## config.mk

```make
export PLATFORM = asap7
export DESIGN_NAME = alu_share_arbiter
export DESIGN_NICKNAME = d
export VERILOG_FILES = /design/src/rtl/alu_share_arbiter.sv
export SDC_FILE = /design/constraint.sdc
export NUM_CORES = 1
export LEC_CHECK = 0
export BUFFER_PORTS_ARGS = -buffer_cell BUFx3_ASAP7_75t_R
export CAP_MARGIN = 20
export CELL_PAD_IN_SITES_DETAIL_PLACEMENT = 2
export CELL_PAD_IN_SITES_GLOBAL_PLACEMENT = 2
export CORE_UTILIZATION = 30
export CORNER = BC
export CTS_CLUSTER_SIZE = 24
export DETAILED_ROUTE_END_ITERATION = 8
export PLACE_DENSITY = 0.84
export SLEW_MARGIN = 20
export SYNTH_ARGS = -nofsm -noshare
export SYNTH_HDL_FRONTEND = slang
export SYNTH_SLANG_ARGS = --single-unit
```

## constraint.sdc

```tcl
# times in ps, capacitances in fF
create_clock -name clk -period 200 [get_ports clk]
set_clock_uncertainty 5 [all_clocks]
set_input_delay 10 -clock clk [delete_from_list [all_inputs] [get_ports clk]]
set_output_delay 10 -clock clk [all_outputs]
set_load 1 [all_outputs]
```

## src/rtl/alu_share_arbiter.sv

```systemverilog
// Shares one external combinational ALU between two requesters.
// Valid/ready request in, round-robin or fixed-priority grant, registered
// operands out to the ALU, registered result back on a per-port response.
module alu_share_arbiter #(
  parameter int unsigned WIDTH          = 32,
  parameter int unsigned FIXED_PRIORITY = 0
) (
  input  logic             clk,
  input  logic             rst_n,
  input  logic [1:0]       Req_valid,
  output logic [1:0]       Req_ready,
  input  logic [WIDTH-1:0] Req_a_0,
  input  logic [WIDTH-1:0] Req_a_1,
  input  logic [WIDTH-1:0] Req_b_0,
  input  logic [WIDTH-1:0] Req_b_1,
  input  logic [2:0]       Req_ctrl_0,
  input  logic [2:0]       Req_ctrl_1,
  output logic [1:0]       Rsp_valid,
  input  logic [1:0]       Rsp_ready,
  output logic [WIDTH-1:0] Rsp_result,
  output logic             Rsp_zero,
  output logic             Rsp_err,
  output logic [WIDTH-1:0] ALU_a,
  output logic [WIDTH-1:0] ALU_b,
  output logic [2:0]       ALU_control,
  input  logic [WIDTH-1:0] ALU_result,
  input  logic             ALU_zero,
  output logic             Busy
);

  typedef enum logic [1:0] {StIdle, StExec, StResp} state_e;

  state_e state_q;
  logic   grant_id_q;
  logic   last_grant_q;
  logic   winner;
  logic   ctrl_legal;

  // Pick the winning port among the current requesters
  always_comb begin
    winner = 1'b0;
    case (Req_valid)
      2'b10:   winner = 1'b1;
      // Round-robin favours the port that did not win last time
      2'b11:   winner = (FIXED_PRIORITY != 0) ? 1'b0 : ~last_grant_q;
      default: winner = 1'b0;
    endcase
  end

  // Decode whether the latched control code is one the ALU implements
  always_comb begin
    ctrl_legal = 1'b0;
    case (ALU_control)
      3'd0, 3'd1, 3'd2, 3'd6, 3'd7: ctrl_legal = 1'b1;
      default:                      ctrl_legal = 1'b0;
    endcase
  end

  // Ready only in IDLE and only to the winner; forced low while reset is held
  assign Req_ready = (rst_n && (state_q == StIdle) && (|Req_valid)) ?
                     (winner ? 2'b10 : 2'b01) : 2'b00;
  assign Rsp_valid = (state_q == StResp) ? (grant_id_q ? 2'b10 : 2'b01) : 2'b00;
  assign Busy      = (state_q != StIdle);

  // Arbitration FSM with registered operand and response state
  always_ff @(posedge clk or negedge rst_n) begin
    if (!rst_n) begin
      state_q      <= StIdle;
      grant_id_q   <= 1'b0;
      last_grant_q <= 1'b1;
      ALU_a        <= '0;
      ALU_b        <= '0;
      ALU_control  <= '0;
      Rsp_result   <= '0;
      Rsp_zero     <= 1'b0;
      Rsp_err      <= 1'b0;
    end else begin
      case (state_q)
        StIdle: begin
          if (|Req_valid) begin
            ALU_a       <= winner ? Req_a_1 : Req_a_0;
            ALU_b       <= winner ? Req_b_1 : Req_b_0;
            ALU_control <= winner ? Req_ctrl_1 : Req_ctrl_0;
            grant_id_q  <= winner;
            state_q     <= StExec;
          end
        end
        StExec: begin
          if (ctrl_legal) begin
            Rsp_result <= ALU_result;
            Rsp_zero   <= ALU_zero;
            Rsp_err    <= 1'b0;
          end else begin
            // ALU output is meaningless for unimplemented codes
            Rsp_result <= '0;
            Rsp_zero   <= 1'b1;
            Rsp_err    <= 1'b1;
          end
          state_q <= StResp;
        end
        StResp: begin
          if (Rsp_ready[grant_id_q]) begin
            last_grant_q <= grant_id_q;
            state_q      <= StIdle;
          end
        end
        default: state_q <= StIdle;
      endcase
    end
  end

endmodule

```

## asap7_excerpts/config.mk

```make
# From asap7/config.mk (excerpt)
# A value set with ?= is a default, which the design's own settings replace.
export DONT_USE_CELLS          = *x1p*_ASAP7* *xp*_ASAP7*
export DONT_USE_CELLS          += SDF* ICG*
export IO_PLACER_H             ?= M4
export IO_PLACER_V             ?= M5
export PLACE_DENSITY ?= 0.60
export MIN_ROUTING_LAYER       ?= M2
export MIN_CLK_ROUTING_LAYER   ?= M4
export MAX_ROUTING_LAYER       ?= M7
```

## asap7_excerpts/tech.lef

```lef
# From asap7/lef/asap7_tech_1x_201209.lef (excerpt)
LAYER M2
  TYPE ROUTING ;
  DIRECTION HORIZONTAL ;
  WIDTH 0.018 ;
  PITCH 0.045 0.036 ;
END M2
LAYER M3
  TYPE ROUTING ;
  DIRECTION VERTICAL ;
  PITCH 0.036 ;
  WIDTH 0.018 ;
END M3
LAYER M4
  TYPE ROUTING ;
  DIRECTION HORIZONTAL ;
  PITCH 0.048 ;
  WIDTH 0.024 ;
END M4
LAYER M5
  TYPE ROUTING ;
  DIRECTION VERTICAL ;
  PITCH 0.048 ;
  WIDTH 0.024 ;
END M5
LAYER M6
  TYPE ROUTING ;
  DIRECTION HORIZONTAL ;
  PITCH 0.064 ;
  WIDTH 0.032 ;
END M6
LAYER M7
  TYPE ROUTING ;
  DIRECTION VERTICAL ;
  PITCH 0.064 ;
  WIDTH 0.032 ;
  TYPE ROUTING ;
  DIRECTION VERTICAL ;
END M7
# From asap7/lef/asap7sc7p5t_28_R_1x_220121a.lef (excerpt)
SITE asap7sc7p5t
  CLASS CORE ;
  SIZE 0.054 BY 0.270 ;
END asap7sc7p5t
```

## asap7_excerpts/setRC.tcl

```tcl
# From asap7/setRC.tcl (excerpt)
# Resistance in kohm and capacitance in fF, per um of wire. Final timing uses extracted values instead.
set_layer_rc -layer M2 -resistance 4.62311E-02 -capacitance 1.84542E-01
set_layer_rc -layer M3 -resistance 3.63251E-02 -capacitance 1.53955E-01
set_layer_rc -layer M4 -resistance 2.03083E-02 -capacitance 1.89434E-01
set_layer_rc -layer M5 -resistance 1.93005E-02 -capacitance 1.71593E-01
set_layer_rc -layer M6 -resistance 1.18619E-02 -capacitance 1.76146E-01
set_layer_rc -layer M7 -resistance 1.25311E-02 -capacitance 1.47030E-01
set_wire_rc -signal -resistance 3.23151E-02 -capacitance 1.73323E-01
set_wire_rc -clock -resistance 5.13971E-02 -capacitance 1.44549E-01
```

## asap7_excerpts/cells.lib

```liberty
/* Parts of the Liberty data used for synthesis and timing (excerpt, values as in the source).
   Cells: for some kinds of gate, the type with the most instances after synthesis of the first run.
   Some cells of the worst setup path after layout of the first run are included. Some of that
   path's arcs have their delay table, with only the index points near the path's slews and loads.
   Of an arc's conditions, only those that set its delay on the path are kept. All files have the
   units and conditions of the first. Everything else is left out. */
/* asap7/lib/NLDM/asap7sc7p5t_AO_RVT_FF_nldm_211120.lib.gz */
library (asap7sc7p5t_AO_RVT_FF_nldm_211120) {
  delay_model : table_lookup;
  capacitive_load_unit (1,ff);
  leakage_power_unit : "1pW";
  time_unit : "1ps";
  voltage_unit : "1V";
  nom_temperature : 0;
  nom_voltage : 0.77;
  operating_conditions (PVT_0P77V_0C) {
    process : 1;
    temperature : 0;
    voltage : 0.77;
  }
  lu_table_template (delay_template_7x7_x1) {
    variable_1 : input_net_transition;
    variable_2 : total_output_net_capacitance;
  }
  cell (AO21x1_ASAP7_75t_R) {
    area : 0.08748;
    leakage_power () {
      value : 82.0151;
    }
    pin (Y) {
      direction : output;
      function : "(A1 * A2) + (B)";
      max_capacitance : 46.08;
    }
    pin (A1) {
      direction : input;
      capacitance : 0.620008;
    }
    pin (A2) {
      direction : input;
      capacitance : 0.634173;
    }
    pin (B) {
      direction : input;
      capacitance : 0.634463;
    }
  }
  cell (AO21x2_ASAP7_75t_R) {
    area : 0.10206;
    pin (Y) {
      direction : output;
      function : "(A1 * A2) + (B)";
      max_capacitance : 92.16;
      timing () {
        related_pin : "A1";
        timing_sense : positive_unate;
        timing_type : combinational;
        cell_rise (delay_template_7x7_x1) {
          index_1 ("10, 20, 40");
          index_2 ("2.88, 5.76, 11.52");
          values ( \
            "18.4379, 22.793, 30.7305", \
            "20.1772, 24.5338, 32.458", \
            "22.7785, 27.224, 35.2069" \
          );
        }
      }
    }
    pin (A1) {
      direction : input;
      capacitance : 0.619635;
    }
    pin (A2) {
      direction : input;
      capacitance : 0.635558;
    }
    pin (B) {
      direction : input;
      capacitance : 0.635811;
    }
  }
}
/* asap7/lib/NLDM/asap7sc7p5t_INVBUF_RVT_FF_nldm_220122.lib.gz */
library (asap7sc7p5t_INVBUF_RVT_FF_nldm_211120) {
  lu_table_template (delay_template_7x7_x1) {
    variable_1 : input_net_transition;
    variable_2 : total_output_net_capacitance;
  }
  cell (BUFx2_ASAP7_75t_R) {
    area : 0.0729;
    pin (Y) {
      direction : output;
      function : "A";
      max_capacitance : 92.16;
      timing () {
        related_pin : "A";
        timing_sense : positive_unate;
        timing_type : combinational;
        cell_rise (delay_template_7x7_x1) {
          index_1 ("5, 10");
          index_2 ("1.44, 2.88");
          values ( \
            "12.833, 15.1458", \
            "14.375, 16.6819" \
          );
        }
      }
    }
    pin (A) {
      direction : input;
      capacitance : 0.577042;
    }
  }
  cell (BUFx3_ASAP7_75t_R) {
    area : 0.08748;
    pin (Y) {
      direction : output;
      function : "A";
      max_capacitance : 92.16;
      timing () {
        related_pin : "A";
        timing_sense : positive_unate;
        timing_type : combinational;
        cell_rise (delay_template_7x7_x1) {
          index_1 ("5, 10, 20");
          index_2 ("1.44, 2.88, 5.76");
          values ( \
            "11.5991, 13.2707, 16.1685", \
            "13.1278, 14.7776, 17.6644", \
            "15.8255, 17.495, 20.3944" \
          );
        }
      }
    }
    pin (A) {
      direction : input;
      capacitance : 0.693513;
    }
  }
  cell (INVx1_ASAP7_75t_R) {
    area : 0.04374;
    leakage_power () {
      value : 32.6162;
    }
    pin (Y) {
      direction : output;
      function : "!A";
      max_capacitance : 46.08;
      timing () {
        related_pin : "A";
        timing_sense : negative_unate;
        timing_type : combinational;
        cell_rise (delay_template_7x7_x1) {
          index_1 ("10, 20, 40");
          index_2 ("1.44, 2.88");
          values ( \
            "8.77241, 12.5882", \
            "11.5546, 16.0743", \
            "15.3862, 21.4407" \
          );
        }
      }
    }
    pin (A) {
      direction : input;
      capacitance : 0.683716;
    }
  }
}
/* asap7/lib/NLDM/asap7sc7p5t_OA_RVT_FF_nldm_211120.lib.gz */
library (asap7sc7p5t_OA_RVT_FF_nldm_211120) {
  lu_table_template (delay_template_7x7_x1) {
    variable_1 : input_net_transition;
    variable_2 : total_output_net_capacitance;
  }
  cell (OA22x2_ASAP7_75t_R) {
    area : 0.1458;
    leakage_power () {
      value : 128.565;
    }
    pin (Y) {
      direction : output;
      function : "(A1 * B1) + (A1 * B2) + (A2 * B1) + (A2 * B2)";
      max_capacitance : 92.16;
      timing () {
        related_pin : "B1";
        timing_sense : positive_unate;
        timing_type : combinational;
        when : "(A1 * !A2 * !B2)";
        cell_rise (delay_template_7x7_x1) {
          index_1 ("5, 10");
          index_2 ("1.44, 2.88");
          values ( \
            "16.8608, 19.4098", \
            "17.8633, 20.4267" \
          );
        }
      }
    }
    pin (A1) {
      direction : input;
      capacitance : 0.610814;
    }
    pin (A2) {
      direction : input;
      capacitance : 0.649591;
    }
    pin (B1) {
      direction : input;
      capacitance : 0.563203;
    }
    pin (B2) {
      direction : input;
      capacitance : 0.618206;
    }
  }
}
/* asap7/lib/NLDM/asap7sc7p5t_SIMPLE_RVT_FF_nldm_211120.lib.gz */
library (asap7sc7p5t_SIMPLE_RVT_FF_nldm_250407) {
  lu_table_template (delay_template_7x7) {
    variable_1 : input_net_transition;
    variable_2 : total_output_net_capacitance;
  }
  cell (AND2x2_ASAP7_75t_R) {
    area : 0.08748;
    cell_leakage_power : 91.3895;
    leakage_power () {
      value : 91.3895;
    }
    pin (Y) {
      direction : output;
      function : "(A * B)";
      max_capacitance : 92.16;
      timing () {
        related_pin : "B";
        timing_sense : positive_unate;
        timing_type : combinational;
        cell_rise (delay_template_7x7) {
          index_1 ("10, 20, 40");
          index_2 ("1.44, 2.88, 5.76");
          values ( \
            "16.0074, 18.5079, 22.8394", \
            "18.674, 21.1732, 25.5252", \
            "22.2, 24.7497, 29.1523" \
          );
        }
      }
    }
    pin (A) {
      direction : input;
      capacitance : 0.565527;
    }
    pin (B) {
      direction : input;
      capacitance : 0.577011;
    }
  }
}
/* asap7/lib/NLDM/asap7sc7p5t_SEQ_RVT_FF_nldm_220123.lib */
library (asap7sc7p5t_SEQ_RVT_FF_nldm_220123) {
  lu_table_template (delay_template_7x7) {
    variable_1 : input_net_transition;
    variable_2 : total_output_net_capacitance;
  }
  cell (DFFASRHQNx1_ASAP7_75t_R) {
    area : 0.37908;
    leakage_power () {
      value : 190.671;
    }
    pin (QN) {
      direction : output;
      function : "IQN";
      max_capacitance : 46.08;
      timing () {
        related_pin : "CLK";
        timing_sense : non_unate;
        timing_type : rising_edge;
        cell_fall (delay_template_7x7) {
          index_1 ("20, 40");
          index_2 ("1.44, 2.88");
          values ( \
            "44.7739, 51.0991", \
            "48.9207, 55.2367" \
          );
        }
      }
    }
    pin (CLK) {
      direction : input;
      capacitance : 0.503152;
    }
    pin (D) {
      direction : input;
      capacitance : 0.623429;
    }
    pin (RESETN) {
      direction : input;
      capacitance : 0.802909;
    }
    pin (SETN) {
      direction : input;
      capacitance : 1.16446;
    }
    ff (IQN,IQNN) {
      clear : "!SETN";
      clocked_on : "CLK";
      next_state : "!D";
      preset : "!RESETN";
    }
  }
}
```

== Use of the excerpt's cells after synthesis of the first run ==
{| class="wikitable"
|+ Cells by type
! cell type !! number !! area of all instances (µm²)
|-
| INVx1 || 108 || 4.724
|-
| DFFASRHQNx1 || 105 || 39.803
|-
| AO21x1 || 70 || 6.124
|-
| AND2x2 || 69 || 6.036
|-
| OA22x2 || 67 || 9.769
|-
| BUFx2 || 25 || 1.822
|-
| BUFx3 || 9 || 0.787
|-
| other types (13) || 51 || 6.138
|-
| all cells || 504 || 75.204
|}

== Cell delays on the worst setup path of the routed design of the first run ==
With extracted wires. A load is pins plus wire; the timer also models wire resistance, so a delay can differ from the table's value at that load.

* Path type: register to register
* Clock arrival at the launching flip-flop: 51.6 ps

{| class="wikitable"
|+ Arcs
! cell type !! arc !! edges !! wire delay to the input (ps) !! slew at the input (ps) !! fanout !! load capacitance (fF) !! cell delay (ps)
|-
| DFFASRHQNx1 || CLK->QN || rise->fall || 0.0 || 26.2 || 2 || 1.83 || 47.7
|-
| INVx1 || A->Y || fall->rise || 0.1 || 21.6 || 2 || 2.11 || 14.0
|-
| AO21x2 || A1->Y || rise->rise || 0.1 || 18.0 || 3 || 5.05 || 22.9
|-
| BUFx3 || A->Y || rise->rise || 0.2 || 19.6 || 3 || 3.43 || 17.8
|-
| BUFx4 || A->Y || rise->rise || 0.6 || 10.8 || 20 || 18.34 || 30.6
|-
| AND2x2 || B->Y || rise->rise || 2.9 || 35.7 || 1 || 1.66 || 21.8
|-
| OA22x2 || B1->Y || rise->rise || 0.3 || 9.8 || 1 || 1.38 || 17.7
|-
| BUFx2 || A->Y || rise->rise || 0.2 || 8.7 || 1 || 1.40 || 13.9
|}

* Arrival time: 242.5 ps
* Data required time: 236.5 ps
* Setup slack: -6.0 ps

==> summary by stage, run 1 <==
Global route
The number of global-route vias before repair is 7,759. The first global-routing pass estimated 4670 um of wire. The aggregate global routing overflow is 0. The maximum number of pins on one net before global-route repair is 41. The total routing usage reported by global routing is 11.8%.

STA
Setup slack on the critical path of the routed design comes to -6.01 ps. Setup repair after global routing could not meet its margin everywhere. On the final layout, the worst hold slack is 1.63 ps. The setup violation total in the final timing report is 15. The hold violation count in the final report came to 0. The peak clock frequency supported by timing is 4.85 GHz. After layout, the worst path uses 103% of the clock period. For the finished layout, the period the worst path requires is 206 ps. The aggregate negative setup slack is -22.6 ps. At the pin with the least slew margin, the transition time is 102 ps. The final count of pins violating max slew came to 0.

The worst pin sits at a relative slew slack of 68.3%.

Pwr
The fraction of power consumed by the clock network is 9.6%. Dividing total power by cell area gives a power density of 36,400 mW/mm^2. The share of total power in sequential cells is 29.8%. Across the VDD grid, the largest voltage drop is 9750 uV. For this design the total switching power over the nets is 1.93 mW. The internal portion of the total power is 3.25 mW.

For this design the static power due to leakage is 73.3 nW. The share of power burned in combinational logic is 60.6%. The switching part of the total power is 37.2%. The overall power is 5.18 mW.

Logic synthesis
Yosys attributes the largest share of cell area to DFFASRHQNx1_ASAP7_75t_R (53%), OA22x2_ASAP7_75t_R (13%), AO21x1_ASAP7_75t_R (8.1%). The synthesized instance count is 504. The number of synthesized register bits is 105. The post-synth design cell area is 75.2 um^2. The proportion of netlist area held by the largest area contributor is 52.9%. The mean instance size in the synthesized netlist is 0.149 um^2. The cell type contributing the most total cell area after synthesis is DFFASRHQNx1_ASAP7_75t_R.

For this run, the number of Yosys warnings is 1. The portion of the post-synthesis area used by sequential elements is 52.9%. After synthesis, the netlist uses 20 different library cells.

Placement
The number of port buffers is 278. At the end of routability-driven placement, the weighted congestion stood at 0.540. The number of placed instances, taps included, is 987. At the placement stage, the worst setup path has a slack of 21.5 ps. After detailed placement, the total cell area comes to 107 um^2. The HPWL after detailed placement is 1820 um.

Layout
The final non-filler cell area is 142 um^2. The number of non-filler instances in the completed layout is 1,445. The library cell used most frequently in the layout, excluding fill and tap cells, is BUFx2_ASAP7_75t_R. The number of nets in the finished design is 1,497.

Leaving out fill and tap cells, the most frequent cells in the layout are BUFx2_ASAP7_75t_R (429), BUFx3_ASAP7_75t_R (298), INVx1_ASAP7_75t_R (108). The number of inserted filler cells in the final layout is 1,875. The number of antenna diodes is 0.

The area growth from synthesis to layout is 89.5%. The share of the core filled with cells in the final layout is 57.7%. The ratio of cells with drive above 1 in the final layout is 67.4%.

Worst setup path
The critical path ends at ALU_b[24]. The data arrival at the endpoint of the critical path is 243 ps. Measured in cells, the most critical reg-to-reg path has a length of 7. The endpoint kind of the worst setup timing path is a register. The terminus of the critical flop-to-flop path is ALU_b[24]. The startpoint of the worst register-to-register path is last_grant_q. The worst setup path is launched from a register. The worst register-to-register path has a setup slack of -6 ps.

The critical path in this run is classified as reg2reg. In this run the worst path has a maximum fanout of 20. STA puts the critical path data required time at 236 ps. The critical path launch point is last_grant_q.

Flow run
Across the run, the number of max-cap violations was 0.

Floorplan
The chip width is 17.8 um. The area of the core is 247 um^2. The die extent in y is 17.8 um. The area of the die is 318 um^2. The starting density of the core is 30.5%.

The number of rows created at floorplan is 58. The number of top-level design ports is 279.

Clock network
The number of levels the H-tree was split into is 3. For the worst-skew pair, the clock arrives at the later sink with an insertion delay of 52 ps. TritonCTS built the clock tree. Counting the buffers created by CTS gives 9. The cell sitting at the root of the clock tree is a BUFx4_ASAP7_75t_R.

In this run the deepest clock path goes through 2 buffers. The total number of clock tree sinks is 105. The clock slew at the register clock pins of the worst setup and hold paths is 30 ps.

Route
In the routed layout, each cell is associated on average with a via count of 6.42. After the first detailed-routing iteration, the DRC count stood at 123. The routed via count is 9,283. Summed over all layers, the routed wires come to 4490 um. The count of nets left with antenna violations once routing finished came out at 0. After detailed routing, the number of remaining DRC violations is 0.

The first detailed-routing pass ran for 4 iterations. The average wire per cell in the routed design is 3.11 um.

Outcome
The final reports fail on setup timing. The run finished, with violations left.

Hold path
Along the worst hold path, the cell count comes to 5. The worst min-delay path class is in2reg.
## worst max-delay path, stage by stage, from the launching register on
cell,delay (ps)
DFFASRHQNx1_ASAP7_75t_R,48
INVx1_ASAP7_75t_R,14
AO21x2_ASAP7_75t_R,23
BUFx3_ASAP7_75t_R,18
BUFx4_ASAP7_75t_R,31
AND2x2_ASAP7_75t_R,22
OA22x2_ASAP7_75t_R,18
BUFx2_ASAP7_75t_R,14
## power by group through the flow
stage | Clock (mW) | Combinational [mW] | Sequential [mW]
floorplan | 0 | 1.45 | 1.51
global placement | 0 | 2.33 | 1.51
detailed placement | 0 | 2.34 | 1.52
CTS | 0.488 | 2.76 | 1.49
global route | 0.514 | 3.23 | 1.55
finish | 0.495 | 3.14 | 1.54
## cell usage after synthesis, drive strengths merged
library cell and count:
OA22 67, AO32 1, DFFASRHQN 105, OA211 1, AOI21 2, INV 109, OR3 1, AO22 32
OAI21 2, TIEHI 1, AOI22 2, AND2 70, NAND2 2, OR2 1, AO21 70, BUF 34
AND3 4
## how the worst min path moves through the flow
| stage | start | end | slack, ps |
|---|---|---|---|
| 2_1_floorplan | rst_n | last_grant_q | -21 |
| 3_3_place_gp | rst_n | state_q[1] | 12 |
| 3_5_place_dp | rst_n | state_q[1] | 11 |
| 4_1_cts | Req_b_1[0] | ALU_b[0] | -24 |
| 5_1_grt | Req_a_0[16] | ALU_a[16] | 0.04 |
| 6_report | Req_b_1[13] | ALU_b[13] | 2 |
## cells by family (layout without fill, tap and decap cells)
| family | count (synthesis) | count (layout) | share of synthesized area (%) |
|---|---|---|---|
| other | 1 | 105 | 0.0582 |
| flip-flops | 105 | 105 | 52.9 |
| AND/OR/NAND/NOR | 78 | 78 | 9.15 |
| AO/OA/AOI/OAI | 177 | 177 | 28.0 |
| buffers and inverters | 143 | 864 | 9.83 |
## per-layer routing
layer	routed length (um)	vias to the layer above	global-route usage, %
M1	-	3192	-
M2	1400	5116	23.7
M3	2430	808	25.1
M4	494	167	4.91
M5	169	0	4.09
M6	0	0	0
M7	0	-	0
## registers in the layout (all words and copies together), names as in the netlist
register,count
last_grant_q,1
ALU_a,32
Rsp_result,32
Rsp_zero,1
ALU_b,32
Rsp_err,1
state_q,2
grant_id_q,1
ALU_control,3
## layout make-up
class                      count  area, um^2  area share [%]
clock buffer                   9       0.919           0.645
tie                          105        4.59            3.22
timing repair buffer         739        59.2            41.5
clock inverter                 7        1.81            1.27
sequential                   105        39.8            27.9
tap                          116        3.38            2.37
inverter                     109        4.80            3.37
multi-input combinational    255        28.0            19.6
## timing repair
action,CTS,global route
hold buffers,204,225
gates cloned,2,1
setup buffers,6,6
endpoints found under the setup margin,2,22
pin swaps,2,3
hold endpoints to repair,205,99
resized for setup,8,6
Note: power is estimated with default switching activity, not from simulation.
==> inputs of run 2 (changes only) <==
==> constraint.sdc (replaced) <==
# times in ps, capacitances in fF
create_clock -name clk -period 220 [get_ports clk]
set_clock_uncertainty 5 [all_clocks]
set_input_delay 11 -clock clk [delete_from_list [all_inputs] [get_ports clk]]
set_output_delay 11 -clock clk [all_outputs]
set_load 1 [all_outputs]
==> run 2 against run 1 <==
The run now ends clean. Sequential cell count unchanged. Non-clock buffer count down 43. First-iteration DRC count up 2.4%. Critical path type unchanged.
==> summary by stage, run 2 (synthesized netlist as in run 1, its figures left out) <==
Outcome
The flow ran to the end, and the final reports show no timing, DRC or antenna violations.

Route
After detailed routing, the M3 layer carries 2230 um of wire. Before antenna repair, the detailed router went through 4 iterations. In the routed design, unresolved DRC markers number 0. The wire length reported by the detailed router is 4170 um. The detail route stage leaves a number of antenna-violating nets equal to 0. The routed length on M4 is 418 um.

The sum of routed wire segments on M2 is 1300 um. Summing over every cut layer, the via total after detailed routing is 8,860. The average wire per cell in the routed design is 2.98 um. The first routing iteration left 126 violations. Using the TritonRoute via totals, the vias-per-cell ratio works out to 6.32.

Global route
The number of global-route vias before repair was 7,659. The global-route wire length before repair is 4430 um. The total routing usage reported by global routing is 11.1%.

The maximum number of pins on one net before global-route repair is 69. The total overflow left after global routing is 0.

STA
The worst path setup slack after routing is 1.13 ps. Setup violations remaining at the end of the flow were counted as 0. The worst path needs 219 ps of the cycle, external delays included.

The normalized max-slew margin is 69.9%. The actual transition at the worst max-transition pin is 96.2 ps. The final count of pins violating max slew came to 0. Dividing the final minimum period by the clock period gives 99.5%.

Derived from the worst setup path, the maximum achievable clock frequency is 4.57 GHz. The hold violation count in the final report is 0.

Floorplan
For this configuration, the core starts out at a cell density of 30.5%. The die extent in y is 17.8 um. After floorplanning, the core was divided into 58 placement rows. From left edge to right edge, the die measures 17.8 um.

The die covers 318 um^2. The region available for standard cell placement spans 247 um^2. Pin placement for this block handled 279 I/O pins.

Worst setup path
The critical path required time is 263 ps. The slowest stage cell on the critical path is DFFASRHQNx1_ASAP7_75t_R. The critical path goes through BUFx3 -> INVx1 -> AND2x2 -> OA211x2 -> AO22x1 -> BUFx2.

Among cell families on the critical path, the largest total delay comes from compound AO/OA/AOI/OAI gates. The total number of cells along the worst setup path is 6. The startpoint of the worst register-to-register path is state_q[0]. The data arrival at the endpoint of the critical path is 262 ps. The setup slack of the worst register-to-register path is 1 ps. The worst setup path is launched from a register. The worst setup path is captured at a register. The capture point of the worst path is Rsp_result[29]. The top fanout value on the critical path is 34.

The biggest cell delay along the critical path is 50 ps. The most critical setup path has its startpoint at state_q[0]. The worst path buffer plus inverter count is 3.

The startpoint-to-endpoint class of the critical path is reg2reg. The count of cells along the worst register-to-register path is 6. The terminus of the critical flop-to-flop path is Rsp_result[29].

Layout
In the layout the commonest cells are BUFx2_ASAP7_75t_R (399), BUFx3_ASAP7_75t_R (289), INVx1_ASAP7_75t_R (108). The number of antenna diodes is 0. The area occupied by multi-input gates is 28.0 um^2.

The largest registers in the layout are ALU_a (32), ALU_b (32), Rsp_result (32). The share of the core filled with cells in the final layout is 56.1%. The net count of the finished layout is 1,454. The library cell used most frequently in the layout, excluding fill and tap cells, is BUFx2_ASAP7_75t_R. The total area of sequential cells is 39.8 um^2. The ratio of cells with drive above 1 in the final layout is 66.3%. Counting the fill cells in the layout gives 1,862. The finished cells cover 138 um^2. The area growth from synthesis to layout is 84.1%.

Pwr
Combinational logic is responsible for 61.6% of the overall power. Summing internal, switching and leakage power gives 4.76 mW. The share of total power in sequential cells is 29.1%. For this design the total switching power over the nets is 1.69 mW. The power density over cell area is 34,400 mW/mm^2. VDD sags by at most 11,100 uV.

Summed over all cells, the static leakage comes to 71.3 nW. Per report_power, the clock group accounts for 9.3% of the total. The cell-internal power is 3.08 mW. Net switching is 35.4% of the power.

Clock network
For this design, the sink count on the clock tree is 105. The worst-skew pair later-pin latency is 51 ps. No sink is reached through more buffers than the 2 on the longest clock path. Clock-pin slew was measured on the worst setup and hold paths at 26 ps. The TritonCTS buffer count is 9. The number of levels the H-tree was split into is 3. TritonCTS built the clock tree.

The CTS root buffer is BUFx4_ASAP7_75t_R.

Flow run
The number of maximum-capacitance violations is 0.

Placement
The number of port buffers is 278. The routability-driven placement congestion ratio is 0.540. Summed over all nets, the half-perimeter wirelength after detailed placement is 1790 um. Timing analysis after detailed placement gives a worst setup slack of 27.6 ps.

Summing all placed instances gives a cell area of 107 um^2.

Hold path
In this run the worst hold path is classified as in2reg.
[run 2: area by class of cell]
cell class | count | share of cell area [%]
tie | 105 | 3.32
multi-input combinational | 255 | 20.2
clock buffer | 12 | 1.01
clock inverter | 4 | 0.432
timing repair buffer | 696 | 40.4
sequential | 105 | 28.7
inverter | 109 | 3.47
tap | 116 | 2.44
[run 2: per-layer routing]
layer | track usage, % | share of wire (%) | up-vias
M7 | 0 | 0 | -
M6 | 0 | 0 | 4
M5 | 3.90 | 5.4 | 4
M4 | 5.38 | 10 | 178
M3 | 22.5 | 53 | 711
M2 | 22.9 | 31 | 4857
M1 | - | - | 3106
[run 2: repair_timing]
action / in CTS / in global routing
gates resized for setup: 3 / 4
pin swaps: 0 / 1
hold buffers: 201 / 197
endpoints found under the setup margin: 1 / 9
setup buffers: 3 / 1
hold endpoints to repair: 149 / 84
gates cloned: 0 / 3
[run 2: worst min-delay path: stages]
cell	delay [ps]
BUFx2_ASAP7_75t_R	11
BUFx3_ASAP7_75t_R	12
BUFx2_ASAP7_75t_R	12
AO22x1_ASAP7_75t_R	13
BUFx2_ASAP7_75t_R	13
[run 2: stage by stage]
| step | cells | TNS, ps | hold WS, ps |
|---|---|---|---|
| floorplan | 608 | 0 | -19.8 |
| global placement | 981 | 0 | 15.0 |
| detailed placement | 981 | 0 | 14.6 |
| CTS | 1201 | 0 | -21.5 |
| global route | 1402 | -24.6 | -0.667 |
| finish | 1402 | 0 | 1.59 |
[run 2: how the worst min path moves through the flow]
stage                        from             to  slack (ps)  cells after the start
floorplan                   rst_n   last_grant_q         -20                      0
global placement            rst_n      ALU_b[23]          15                      1
detailed placement          rst_n      ALU_b[23]          15                      1
CTS                   Req_a_0[12]      ALU_a[12]         -22                      3
global route        ALU_result[1]  Rsp_result[1]        -0.7                      5
finish              ALU_result[1]  Rsp_result[1]           2                      5
[run 2: power groups by stage]
stage                     Clock (mW)  Combinational (mW)  Sequential (mW)
after floorplan                    0                1.32             1.37
after global placement             0                2.11             1.38
after detailed placement           0                2.12             1.39
after CTS                      0.440                2.50             1.35
after global routing           0.459                3.04             1.40
final                          0.442                2.93             1.39
==> inputs of run 3 (changes only) <==
==> constraint.sdc (replaced) <==
# times in ps, capacitances in fF
create_clock -name clk -period 210 [get_ports clk]
set_clock_uncertainty 5 [all_clocks]
set_input_delay 10.5 -clock clk [delete_from_list [all_inputs] [get_ports clk]]
set_output_delay 10.5 -clock clk [all_outputs]
set_load 1 [all_outputs]
==> run 3 against run 2 <==
Combinational power rose by 5%. Register-to-register slack got worse by 3 ps. Global-route usage rose by 0.61 points. The flow now finishes with violations (setup timing). Largest cell class unchanged. Count of clock-buffer cells in the layout fell by 1. Design area rose by 1.2%. Sequential share of layout area fell by 0.34 points. Power rose by 5.1%. Die area did not move. Setup slack got worse by 3.3 ps. Maximum frequency rose by 3.2%.
==> summary by stage, run 3 (synthesized netlist as in run 1, its figures left out) <==
STA
The hold violation count in the final report came to 0. Final hold analysis gives a worst-case slack of 1.69 ps. The worst path setup slack after routing is -2.14 ps.

The peak clock frequency supported by timing is 4.71 GHz. Counting I/O delays and the setup requirement, the final critical path takes 212 ps. The actual transition at the worst max-transition pin is 99.8 ps. The normalized max-slew margin is 68.8%. The final count of pins violating max slew is 0.

The setup violation total in the final timing report is 1. The period utilization is 101%. Setup repair after global routing could not meet its margin everywhere.

Outcome
The final reports fail on setup timing. The run finished, with violations left.

Floorplan
The number of rows created at floorplan is 58. The starting density of the core is 30.5%. The area of the die is 318 um^2. The chip width is 17.8 um. During I/O placement, the number of pins put on the boundary was 279. The die is 17.8 um tall. The area of the core is 247 um^2.

Global route
The aggregate global routing overflow is 0. The first global-routing pass estimated 4620 um of wire. The number of global-route vias before repair was 7,758.

Entering global routing, the biggest net connects 69 pins. In the global route stage, overall resource usage came out at 11.7%.

Pwr
Total power for the finished layout comes to 5.01 mW. VDD sags by at most 11,200 uV. Summed over all cells, the static leakage comes to 72.7 nW. For this design the ratio of total power to cell area is 35,700 mW/mm^2.

Flow run
Across the run, the number of max-cap violations was 0.

Clock network
The CTS root buffer is BUFx4_ASAP7_75t_R. Counting the buffers created by CTS gives 9. The number of levels the H-tree was split into is 3. The clock slew at the register clock pins of the worst setup and hold paths is 26 ps. The TritonCTS clock tree is built. The total number of clock tree sinks is 105. The later pin in the worst-skew pair is clocked with a latency of 52 ps. The deepest clock path buffer count is 2.

Worst setup path
In this run the register-to-register setup slack is -2 ps. The type of element launching the critical path is a register. Of all nets on the critical path, the largest fanout is 31. On the worst path, the slowest cell contributes a delay of 52 ps. For the worst flop-to-flop path, the logic depth is 7. Traced cell by cell, the critical path runs through BUFx3 -> INVx1 -> AND2x2 -> OA211x2 -> BUFx6f -> AO22x1 -> BUFx2.

The setup path with the least slack is of type reg2reg. The slowest stage of the critical path belongs to the cell DFFASRHQNx1_ASAP7_75t_R. STA classifies the critical path endpoint as a register. STA puts the critical path data required time at 245 ps.

The startpoint of the worst register-to-register path is state_q[0]. At the worst endpoint, the arrival time is 247 ps. The worst register-to-register path ends at Rsp_result[29].

Placement
Detailed placement finished with a half-perimeter wire length of 1770 um. The number of placed instances, taps included, is 979. Routability-driven placement finished with a final weighted congestion of 0.536.

The number of port buffers is 278.

Layout
The library cells used most frequently in the layout, excluding fill and tap cells, are BUFx2_ASAP7_75t_R (405), BUFx3_ASAP7_75t_R (292), INVx1_ASAP7_75t_R (108). At the end of the flow, the number of nets in the layout was 1,468. After filler insertion, the fill cell instance count of the layout stands at 1,856. The number of antenna diodes is 0. In the final layout, the registers with the most flip-flops are ALU_a (32), ALU_b (32), Rsp_result (32). The layout overhead on the synthesized area is 86.4%. The ratio of cells with drive above 1 in the final layout is 66.7%. Registers take 39.8 um^2. The number of non-filler instances in the completed layout is 1,416.

Leaving out fill and tap cells, the most frequent cell in the layout is BUFx2_ASAP7_75t_R. The area occupied by multi-input gates is 28.2 um^2.

Route
The number of iterations in the first detailed-routing pass is 4. Dividing the detail-routed wire length by the instance count gives 3.11 um. In this run the remaining antenna-violating nets after routing total 0. The routed via count is 9,192.

The initial DRC count is 136. The DRC violations left is 0. The wire length reported by the detailed router is 4400 um. Dividing the detail-routed via count by the number of cells gives 6.49.

Hold path
The endpoint of the worst hold-timing path is Rsp_result[10]. Along the worst hold path, the cell count comes to 5. The startpoint of the tightest hold check path is ALU_result[10]. The worst hold path belongs to the class in2reg.
-- run 3: cell types whose count changed in the layout (fill, tap and decap cells not counted), moves of 2 or more --
cell	delta
BUFx6f_ASAP7_75t_R	+3
BUFx12f_ASAP7_75t_R	+2
BUFx3_ASAP7_75t_R	+3
BUFx12_ASAP7_75t_R	-2
AND2x4_ASAP7_75t_R	+3
AND2x2_ASAP7_75t_R	-3
INVx4_ASAP7_75t_R	-2
INVx5_ASAP7_75t_R	+2
BUFx2_ASAP7_75t_R	+6
-- run 3: final cells by class --
| cell class | count | share of cell area [%] |
|---|---|---|
| multi-input cells | 255 | 20.1 |
| well taps | 116 | 2.41 |
| flip-flops and latches | 105 | 28.4 |
| inverters | 109 | 3.41 |
| tie cells | 105 | 3.28 |
| clock buffers | 11 | 0.905 |
| repair buffers | 710 | 41.0 |
| clock inverters | 5 | 0.531 |
-- run 3: how the worst max path moves through the flow --
stage	startpoint	to	cells past startpoint
2_1_floorplan	state_q[0]	ALU_a[15]	6
3_3_place_gp	state_q[0]	ALU_b[27]	5
5_1_grt	state_q[1]	Req_ready[0]	6
6_report	state_q[0]	Rsp_result[29]	7
4_1_cts	last_grant_q	Req_ready[0]	5
3_5_place_dp	state_q[0]	ALU_a[30]	5
-- run 3: per-stage QoR --
stage	area, um^2	setup TNS, ps	worst slack (ps)	util (%)
finish	140	-2.14	-2.14	56.8
global route	140	-22.2	-7.39	56.8
CTS	124	0	0.461	50.2
detailed placement	107	0	26.3	43.2
global placement	107	0	26.8	43.2
floorplan	79.8	0	35.2	-
-- run 3: timing repair --
item	in CTS	in global routing
pin swaps	0	4
endpoints found under the hold margin	133	93
hold buffers	201	204
gates cloned	1	2
resized for setup	10	6
setup buffers	4	9
endpoints found under the setup margin	2	2
-- run 3: layer usage --
metal / global-route usage [%] / routed length [um] / up-vias
M6: 0 / 0 / 0
M1: - / - / 3134
M2: 23.8 / 1380 / 5072
M3: 24.4 / 2360 / 813
M5: 3.91 / 198 / 0
M7: 0 / 0 / -
M4: 5.42 / 460 / 173
-- run 3: report_power, final --
part | switching, mW | internal, mW | total, mW
Combinational | 1.34 | 1.73 | 3.07
Clock | 0.306 | 0.168 | 0.475
Sequential | 0.169 | 1.30 | 1.46
Total | 1.81 | 3.19 | 5.01
-- run 3: worst max-delay path, delay by kind of cell, from the launching register on --
| family | cells | cell delay, ps |
|---|---|---|
| AOI/OAI and AO/OA | 2 | 48 |
| DFF | 1 | 52 |
| and+or+nand+nor | 1 | 18 |
| buffers and inverters | 4 | 69 |
